`src/rtl/bf_norm_div_if.sv`:
```
// Handshake bundle for bf_norm_div.
// Purpose : carries the tap stream in and the normalized pixel out.
// Signals : in_valid/in_ready/prod/wgt  (tap side)
//           out_valid/out_ready/out_pix (pixel side)
// Modports: slave  - the divider block
//           master - the producer/consumer driving it (e.g. a testbench)
interface bf_norm_div_if;
    localparam int unsigned PROD_W = 22;
    localparam int unsigned WGT_W  = 14;
    localparam int unsigned PIX_W  = 8;

    logic              in_valid;
    logic              in_ready;
    logic [PROD_W-1:0] prod;
    logic [WGT_W-1:0]  wgt;
    logic              out_valid;
    logic              out_ready;
    logic [PIX_W-1:0]  out_pix;

    modport slave  (input  in_valid, prod, wgt, out_ready,
                    output in_ready, out_valid, out_pix);
    modport master (output in_valid, prod, wgt, out_ready,
                    input  in_ready, out_valid, out_pix);
endinterface

```
`src/rtl/bf_norm_div.sv`:
```
// Bilateral-filter normalizer: accumulates TAPS weighted products and weights,
// then divides sum(prod) by sum(wgt) with an 8-step restoring divider.
// Ports : clk, rst_n (async, active-low), bus (bf_norm_div_if.slave)
// Params: TAPS  - taps per output pixel
//         CNT_W - tap counter width (TAPS <= 2**CNT_W)
// Config: define BF_ROUND_EN to round half-up (dividend = num + den/2);
//         otherwise the quotient is truncated. Latency is identical.
module bf_norm_div #(
    parameter int unsigned TAPS  = 121,
    parameter int unsigned CNT_W = 7
) (
    input  logic          clk,
    input  logic          rst_n,
    bf_norm_div_if.slave  bus
);
    localparam int unsigned PROD_W = 22;
    localparam int unsigned WGT_W  = 14;
    localparam int unsigned NUM_W  = 29;
    localparam int unsigned DEN_W  = 21;
    localparam int unsigned REM_W  = 30;
    localparam int unsigned PIX_W  = 8;
    localparam int unsigned STEP_W = 4;

    typedef enum logic [1:0] {ST_ACC, ST_DIV, ST_OUT} state_t;

    state_t             state_q, state_d;
    logic [NUM_W-1:0]   num_q, num_d;
    logic [DEN_W-1:0]   den_q, den_d;
    logic [CNT_W-1:0]   cnt_q, cnt_d;
    logic [STEP_W-1:0]  step_q, step_d;
    logic [REM_W-1:0]   rem_q, rem_d;
    logic [PIX_W-1:0]   quo_q, quo_d;
    logic               zero_q, zero_d;
    logic               sat_q, sat_d;
    logic               in_ready_q, in_ready_d;
    logic               out_valid_q, out_valid_d;
    logic [PIX_W-1:0]   out_pix_q, out_pix_d;

    logic [REM_W-1:0]   dividend_c;
    logic [REM_W-1:0]   den_sh_c;
    logic [2:0]         bit_c;

    // Dividend seen by the divider when it is loaded.
    always_comb begin
`ifdef BF_ROUND_EN
        dividend_c = REM_W'(num_q) + REM_W'(den_q >> 1);
`else
        dividend_c = REM_W'(num_q);
`endif
    end

    // DIV step 0 loads the divider; steps 1..8 resolve quotient bits 7..0.
    always_comb begin
        bit_c    = 3'(STEP_W'(8) - step_q);
        den_sh_c = REM_W'(den_q) << bit_c;
    end

    // Next-state and datapath.
    always_comb begin
        state_d     = state_q;
        num_d       = num_q;
        den_d       = den_q;
        cnt_d       = cnt_q;
        step_d      = step_q;
        rem_d       = rem_q;
        quo_d       = quo_q;
        zero_d      = zero_q;
        sat_d       = sat_q;
        out_valid_d = out_valid_q;
        out_pix_d   = out_pix_q;

        case (state_q)
            ST_ACC: begin
                if (bus.in_valid && in_ready_q) begin
                    num_d = num_q + NUM_W'(bus.prod);
                    den_d = den_q + DEN_W'(bus.wgt);
                    if (cnt_q == CNT_W'(TAPS - 1)) begin
                        cnt_d   = '0;
                        step_d  = '0;
                        state_d = ST_DIV;
                    end else begin
                        cnt_d = cnt_q + CNT_W'(1);
                    end
                end
            end
            ST_DIV: begin
                step_d = step_q + STEP_W'(1);
                if (step_q == '0) begin
                    // Load; a quotient of 256 or more cannot fit in 8 bits.
                    rem_d  = dividend_c;
                    quo_d  = '0;
                    zero_d = (den_q == '0);
                    sat_d  = (den_q != '0) && (dividend_c >= (REM_W'(den_q) << 8));
                end else begin
                    if (rem_q >= den_sh_c) begin
                        rem_d        = rem_q - den_sh_c;
                        quo_d[bit_c] = 1'b1;
                    end
                    if (step_q == STEP_W'(8)) begin
                        state_d     = ST_OUT;
                        out_valid_d = 1'b1;
                        out_pix_d   = zero_q ? '0 : (sat_q ? '1 : quo_d);
                    end
                end
            end
            ST_OUT: begin
                if (bus.out_ready) begin
                    state_d     = ST_ACC;
                    out_valid_d = 1'b0;
                    num_d       = '0;
                    den_d       = '0;
                    cnt_d       = '0;
                end
            end
            default: state_d = ST_ACC;
        endcase

        in_ready_d = (state_d == ST_ACC);
    end

    always_ff @(posedge clk or negedge rst_n) begin
        if (!rst_n) begin
            state_q     <= ST_ACC;
            num_q       <= '0;
            den_q       <= '0;
            cnt_q       <= '0;
            step_q      <= '0;
            rem_q       <= '0;
            quo_q       <= '0;
            zero_q      <= 1'b0;
            sat_q       <= 1'b0;
            in_ready_q  <= 1'b1;
            out_valid_q <= 1'b0;
            out_pix_q   <= '0;
        end else begin
            state_q     <= state_d;
            num_q       <= num_d;
            den_q       <= den_d;
            cnt_q       <= cnt_d;
            step_q      <= step_d;
            rem_q       <= rem_d;
            quo_q       <= quo_d;
            zero_q      <= zero_d;
            sat_q       <= sat_d;
            in_ready_q  <= in_ready_d;
            out_valid_q <= out_valid_d;
            out_pix_q   <= out_pix_d;
        end
    end

    assign bus.in_ready  = in_ready_q;
    assign bus.out_valid = out_valid_q;
    assign bus.out_pix   = out_pix_q;
endmodule

```
`src/flat_wrapper.sv`:
```
// flat-port wrapper written by rule: the top's interface ports become plain ports
module bf_norm_div_flat 
#(
    parameter int unsigned TAPS  = 121,
    parameter int unsigned CNT_W = 7
)
  (clk, rst_n, bus_in_valid, bus_prod, bus_wgt, bus_out_ready, bus_in_ready, bus_out_valid, bus_out_pix);
  bf_norm_div_if bus_i ();
  input  logic clk;
  input  logic rst_n;
  input wire logic [$bits(bus_i.in_valid)-1:0] bus_in_valid;
  input wire logic [$bits(bus_i.prod)-1:0] bus_prod;
  input wire logic [$bits(bus_i.wgt)-1:0] bus_wgt;
  input wire logic [$bits(bus_i.out_ready)-1:0] bus_out_ready;
  output wire logic [$bits(bus_i.in_ready)-1:0] bus_in_ready;
  output wire logic [$bits(bus_i.out_valid)-1:0] bus_out_valid;
  output wire logic [$bits(bus_i.out_pix)-1:0] bus_out_pix;
  assign bus_i.in_valid = bus_in_valid;
  assign bus_i.prod = bus_prod;
  assign bus_i.wgt = bus_wgt;
  assign bus_i.out_ready = bus_out_ready;
  assign bus_in_ready = bus_i.in_ready;
  assign bus_out_valid = bus_i.out_valid;
  assign bus_out_pix = bus_i.out_pix;
  bf_norm_div #(.TAPS(TAPS), .CNT_W(CNT_W)) u_core (.clk(clk), .rst_n(rst_n), .bus(bus_i));
endmodule
```
`config.mk`:
```
export PLATFORM = asap7
export DESIGN_NAME = bf_norm_div_flat
export DESIGN_NICKNAME = d
export VERILOG_FILES = /design/src/rtl/bf_norm_div_if.sv /design/src/rtl/bf_norm_div.sv /design/src/flat_wrapper.sv
export SDC_FILE = /design/constraint.sdc
export NUM_CORES = 1
export LEC_CHECK = 0
export BUFFER_PORTS_ARGS = -buffer_cell BUFx2_ASAP7_75t_R
export CAP_MARGIN = 20
export CORE_MARGIN = 1.5
export CORE_UTILIZATION = 33
export CORNER = WC
export DETAILED_ROUTE_END_ITERATION = 8
export PLACE_DENSITY = 0.52
export SLEW_MARGIN = 20
export SYNTH_ARGS = -nofsm -noshare
export SYNTH_HDL_FRONTEND = slang
export SYNTH_SLANG_ARGS = --single-unit
```
`constraint.sdc`:
```
# times in ps, capacitances in fF
create_clock -name clk -period 900 [get_ports clk]
set_input_delay 180 -clock clk [delete_from_list [all_inputs] [get_ports clk]]
set_output_delay 180 -clock clk [all_outputs]
set_load 2 [all_outputs]
```
==> qor.yml, run 1 <==
layout:
  num_antenna_cells: 0
  final_nets: 1637
  syn_to_final_growth_pct: 12.65
  drive_gt1_frac: 0.4072
  layout.cells.non_filler: 1776
setup_path:
  critPathLaunchType: "flop"
  critPathRequiredTime_ps: 981
  cp_cell_sequence: "BUFx6f, BUFx3, OR2x2, OA211x2, OR3x1, XNOR2x1, OR4x1, NOR2x1, INVx1, OR5x1, OA21x2, AOI21x1, BUFx10, OA211x2, AO21x1"
  path_common_cell: "OA211x2"
  crit_type: "flop to flop"
  r2r_cells: 15
  worstPathBufferInverterCount: 4
  slowest_stage: "DFFASRHQNx1"
  setup.worst_path.end: "u_core.rem_q[1]$_DFFE_PN0P_"
  worstSetupPathDepth: 15
  end_kind: "flop"
  startpoint: "u_core.step_q[0]$_DFFE_PN0P_"
  cp_max_fo: 8
  r2r-end: "u_core.rem_q[1]$_DFFE_PN0P_"
  r2r_slack_ps: 14
  cpPeakStageDelay_ps: 105
  cp_top_family: "simple AND/OR/NAND/NOR gates"
  reg2reg_from: "u_core.step_q[0]$_DFFE_PN0P_"
  worstPathArrival_ps: 968
die:
  num_io_pins: 50
  die_w_microns: 26.23
  die_area_sq_um: 688.1
  num_rows: 85
  start_util: 0.3343
  fp.dieH_microns: 26.23
  core-area_sq_um: 532.9
timing:
  drv_slew: 0
  min_period_over_period: 0.9849
  final_hold_viol_count: 0
  clock.fmax_mhz: 1128
  setup_violations: 0
  finalSetupTns_ps: 0
  slew_headroom: 0.3364
  skew_ps: 14.43
  setup_ws_ps: 13.60
  worstMarginPinSlew_ps: 212.3
  post-route-min-period_ps: 886.4
  rsz0062_at_grt: "true"
global_route:
  grt_max_degree: 60
  grt_use_total: 0.08343
  grt-ovfl-total: 0
  grt_pass1_vias: 12804
  grt_pass1_wl_mm: 7.301
route:
  dr.pass1.iters: 5
  wl_m2_mm: 2.100
  drtAntennaViolNets: 0
  vias_per_cell: 8.222
  totalWireLength_mm: 4.941
  drtIter0Drc: 313
  wl_per_cell_microns: 2.782
  vias: 14602
  wl_m4_microns: 342
  wl_m3_mm: 2.427
  drc: 0
logic_synthesis:
  synth_most_common_cell: "INVx1"
  ys_seq_area_frac: 0.2405
  synth_cell_types: 46
  synth.avg_cell_area_sq_um: 0.1263
  synth_top_area_frac: 0.2405
  synth_area_sq_um: 178.1
  yosys-top-cells-count: "INVx1 (128), OA211x2 (119), DFFASRHQNx1 (113)"
  yosysWarnings: 1
  yosysTopAreaCell: "DFFASRHQNx1"
  syn_inst: 1410
  synth_top_flop_cell: "DFFASRHQNx1"
  ys_seq_elements: 113
  async_reset_ff_frac: 1.000
  synthTopCellsByArea: "DFFASRHQNx1 (24%), OA211x2 (7.8%), XNOR2x2 (6.0%), AO21x1 (4.7%), AO211x2 (4.5%)"
cts:
  cts_root_buf: "BUFx8"
  cts_buffer_depth: 2
  clock_latency_ps: 123
  clk_pin_slew_ps: 20
  clock-sinks: 113
  htreeDepth: 4
  cts_made_buffers: 17
  cts_tree: "built"
place:
  routabilityCongestion: 0.5990
  dp_slack_ps: 20.99
  numPortBuffers: 49
  placed_cells_incl_taps: 1714
  place_hpwl_mm: 3.766
run_status:
  outcome: "finished clean"
min_path:
  hold_path_class: "flop to flop"
run:
  drv_cap: 0
repair_timing:
action | in CTS | in global routing
resized for setup | 0 | 14
hold buffers | 0 | 0
endpoints found under the hold margin | 0 | 0
setup buffers | 0 | 25
setup endpoints to repair | 0 | 22
routing by layer:
metal | share of wire | GRT usage
M7 | 0.0020 | 0.001530
M6 | 0.00020 | 0.0001781
M5 | 0.012 | 0.01278
M4 | 0.069 | 0.01584
M3 | 0.49 | 0.1676
M2 | 0.43 | 0.2065
layout by cell type (no fill, tap or decap), types with 52 or more instances in the layout:
cell | synthesis | final
NAND2x1 | 87 | 87
AND3x1 | 64 | 64
DFFASRHQNx1 | 113 | 113
MAJx2 | 52 | 52
AO21x1 | 96 | 94
NOR2x1 | 55 | 55
TIEHIx1 | 1 | 113
INVx1 | 128 | 128
OR3x1 | 59 | 59
BUFx2 | 74 | 119
XNOR2x2 | 67 | 67
OA211x2 | 119 | 119
OR2x2 | 59 | 59
worst reg2reg max path, stage delays in order, from the launching register on:
cell	delay, ps
DFFASRHQNx1	105
BUFx6f	45
BUFx3	38
OR2x2	39
OA211x2	57
OR3x1	62
XNOR2x1	47
OR4x1	82
NOR2x1	29
INVx1	21
OR5x1	72
OA21x2	46
AOI21x1	64
BUFx10	67
OA211x2	46
AO21x1	26
flip-flops by register name (all words and copies together) (netlist names):
signal,flops
u_core.bus.in_ready,1
u_core.bus.out_pix,8
u_core.bus.out_valid,1
u_core.cnt_q,7
u_core.den_q,21
u_core.num_q,29
u_core.quo_q,8
u_core.rem_q,30
u_core.sat_q,1
u_core.state_q,2
u_core.step_q,4
u_core.zero_q,1
layout make-up:
cell class / instances / area, sq um
repair buffers: 145 / 12.32
tie cells: 113 / 4.943
flip-flops and latches: 113 / 42.84
well taps: 170 / 4.957
clock buffers: 21 / 6.094
multi-input cells: 1073 / 122.0
clock inverters: 11 / 1.735
inverters: 130 / 5.759
fillers: 2668 / 332.2
through the flow:
stage / hold WS, ps / utilization / area (sq um)
global placement: 81.81 / 0.3561 / 189.7
global route: 84.19 / 0.3766 / 200.7
CTS: 82.96 / 0.3708 / 197.6
floorplan: 79.56 / - / 183.0
detailed placement: 82.40 / 0.3561 / 189.7
finish: 82.33 / 0.3766 / 200.7
worst min-delay path by stage:
stage	from	endpoint	slack, ps	cells after the start
floorplan	u_core.bus.out_pix[0]$_DFFE_PN0P_	u_core.bus.out_pix[0]$_DFFE_PN0P_	80	1
global placement	u_core.bus.out_pix[1]$_DFFE_PN0P_	u_core.bus.out_pix[1]$_DFFE_PN0P_	82	1
detailed placement	u_core.bus.out_pix[1]$_DFFE_PN0P_	u_core.bus.out_pix[1]$_DFFE_PN0P_	82	1
CTS	u_core.bus.out_pix[0]$_DFFE_PN0P_	u_core.bus.out_pix[0]$_DFFE_PN0P_	83	1
global route	rst_n	u_core.cnt_q[6]$_DFFE_PN0P_	84	1
finish	u_core.bus.out_pix[0]$_DFFE_PN0P_	u_core.bus.out_pix[0]$_DFFE_PN0P_	82	1
cells by family after synthesis:
group / count (synthesis) / share of synthesized area
simple gates: 468 / 0.2415
other cells: 1 / 0.0002456
fa+ha+maj: 56 / 0.04289
compound gates: 459 / 0.3191
xor+xnor: 90 / 0.08136
buf+inv: 223 / 0.07440
flops: 113 / 0.2405
Power of run 1 is left out: the tool's default activity adds up to more than one toggle a clock period on the data nets, which glitch-free logic cannot reach.
==> inputs of run 2 (changes only) <==
Settings changed: CORE_ASPECT_RATIO from default to 1.25.
Clock period 900 ps to 965 ps, I/O delays scaled along.
==> run 2 against run 1 <==
Effect of this change: sequential share of layout area rose by 0.49 points; die area rose by 0.13%; flip-flop and latch count did not move; fmax fell by 3.2%; core utilization fell by 0.77 points; non-clock buffer count fell by 50; cell area fell by 2.2%; routed wire length rose by 2.5%; clock skew fell by 5.0 ps; first-iteration DRC count rose by 17%; worst setup slack improved by 36 ps; global-route usage rose by 0.43 points; critical endpoint is now u_core.quo_q[2]$_DFFE_PN0P_; largest cell class unchanged; highest routed layer is now M5.
==> qor.yml, run 2 (synthesis results as in run 1) <==
timing:
  clock.fmax_mhz: 1092  # was 1128 MHz
  worstMarginPinSlew_ps: 241.8  # was 212.3 ps
  min_period_over_period: 0.9489  # was 0.9849
  rsz0062_at_grt: "false"  # was true
  setup_violations: 0  # unchanged
  post-route-min-period_ps: 915.7  # was 886.4 ps
  slew_headroom: 0.2442  # was 0.3364
  drv_slew: 0  # unchanged
  finalSetupTns_ps: 0  # unchanged
  final_hold_viol_count: 0  # unchanged
  skew_ps: 9.389  # was 14.43 ps
route:
  vias: 14169  # was 14.60k
  drc: 0  # unchanged
  dr.pass1.iters: 4  # was 5
  vias_per_cell: 8.120  # was 8.222
  drtIter0Drc: 365  # was 313
  wl_per_cell_microns: 2.903  # was 2.782 microns
  drtAntennaViolNets: 0  # unchanged
  totalWireLength_mm: 5.066  # was 4.941 mm
layout:
  nFillCells: 2670  # was 2668
  utilization: 0.3689  # was 0.3766
  largest_reg_flops: 30  # unchanged
  final_cell_mix: "INVx1 (128), OA211x2 (119), DFFASRHQNx1 (113), TIEHIx1 (113), AO21x1 (94)"  # was INVx1 (128), OA211x2 (119), BUFx2 (119)
  syn_to_final_growth_pct: 10.14  # was 12.65%
  regMostFlops: "u_core.rem_q"  # unchanged
  drive_gt1_frac: 0.3878  # was 0.4072
  final_nets: 1587  # was 1637
  num_antenna_cells: 0  # unchanged
  final_common_cell: "INVx1"  # unchanged
  reg.largest.list: "u_core.rem_q x30, u_core.num_q x29, u_core.den_q x21"  # unchanged
global_route:
  grt-ovfl-total: 0  # unchanged
  grt_use_total: 0.08775  # was 0.08343
  grt_pass1_vias: 12851  # was 12.80k
  grt_max_degree: 73  # was 60
  grt_pass1_wl_mm: 7.453  # was 7.301 mm
die:
  fp.dieH_microns: 28.98  # was 26.23 microns
  start_util: 0.3349  # was 0.3343
  core-area_sq_um: 531.9  # was 532.9 sq um
  die_w_microns: 23.78  # was 26.23 microns
  num_rows: 95  # was 85
  num_io_pins: 50  # unchanged
  die_area_sq_um: 689.0  # was 688.1 sq um
cts:
  clock-sinks: 113  # unchanged
  postCtsSetupRepairBufs: 0  # unchanged
  cts_buffer_depth: 2  # unchanged
  cts_tree: "built"  # unchanged
  clock_latency_ps: 116  # was 123 ps
  htreeDepth: 4  # unchanged
  hold_buffers: 0  # unchanged
  clk_pin_slew_ps: 19  # was 20 ps
  cts_resized: 0  # unchanged
  cts_root_buf: "BUFx8"  # unchanged
  cts_made_buffers: 17  # unchanged
setup_path:
  critPathLaunchType: "flop"  # unchanged
  end_kind: "flop"  # unchanged
  cp_top_family: "simple AND/OR/NAND/NOR gates"  # unchanged
  slowest_stage: "DFFASRHQNx1"  # unchanged
  worstPathBufferInverterCount: 2  # was 4
  cp_cell_sequence: "AND2x4, XNOR2x1, BUFx3, OA211x2, OR4x1, NOR2x2, AOI21x1, OR4x1, OA211x2, OA21x2, BUFx2, OR2x2, OR4x1, AOI21x1"  # was BUFx6f, BUFx3, OR2x2, OA211x2, OR3x1, XNOR2x1, OR4x1, NOR2x1, INVx1, OR5x1, OA21x2, AOI21x1, BUFx10, OA211x2, AO21x1
  critPathRequiredTime_ps: 1043  # was 981 ps
  cpPeakStageDelay_ps: 120  # was 105 ps
  crit_type: "flop to flop"  # unchanged
  cp_max_fo: 24  # was 8
  path_common_cell: "OR4x1"  # was OA211x2
  worstPathArrival_ps: 994  # was 968 ps
place:
  routabilityCongestion: 0.5969  # was 0.5990
  place_hpwl_mm: 3.958  # was 3.766 mm
  numPortBuffers: 49  # unchanged
run_status:
  outcome: "finished clean"  # unchanged
run:
  drv_cap: 0  # unchanged
min_path:
  hold_path_class: "flop to flop"  # unchanged
-- run 2: layer usage --
layer	global-route usage	routed length [microns]
M7	0	0
M6	0	0
M5	0.02236	131
M4	0.01454	287
M3	0.1947	2720
M2	0.1915	1926
-- run 2: final cells by class --
class / count / area [sq um] / share of cell area
multi-input combinational: 1073 / 122.0 / 0.6220
sequential: 113 / 42.84 / 0.2183
inverter: 130 / 5.730 / 0.02921
clock inverter: 12 / 1.837 / 0.009364
timing repair buffer: 95 / 7.625 / 0.03887
clock buffer: 19 / 5.657 / 0.02883
tap: 190 / 5.540 / 0.02824
tie: 113 / 4.943 / 0.02519
-- run 2: worst paths after layout --
path                                                   startpoint                                end  slack, ps  cells after the start
worst max-delay path                 u_core.step_q[0]$_DFFE_PN0P_        u_core.quo_q[2]$_DFFE_PN0P_         49                     14
worst min-delay path            u_core.bus.out_pix[0]$_DFFE_PN0P_  u_core.bus.out_pix[0]$_DFFE_PN0P_         83                      1
worst max register to register       u_core.step_q[0]$_DFFE_PN0P_        u_core.quo_q[2]$_DFFE_PN0P_         49                     14
worst min register to register  u_core.bus.out_pix[0]$_DFFE_PN0P_  u_core.bus.out_pix[0]$_DFFE_PN0P_         83                      1
max in group asynchronous                                   rst_n      u_core.bus.in_ready$_DFF_PN1_        644                      2
min in group asynchronous                                   rst_n        u_core.cnt_q[4]$_DFFE_PN0P_         87                      1
-- run 2: metrics by stage --
step | area, sq um | setup WS (ps) | hold slack (ps) | cells
3_3_place_gp | 188.7 | 41.86 | 82.67 | 1714
6_report | 196.2 | 49.27 | 83.30 | 1745
5_1_grt | 196.2 | 27.04 | 86.54 | 1745
3_5_place_dp | 188.7 | 35.30 | 83.49 | 1714
4_1_cts | 196.2 | 57.99 | 83.42 | 1745
2_1_floorplan | 183.0 | 133.7 | 79.56 | 1522
Power of run 2 is left out for the same reason.
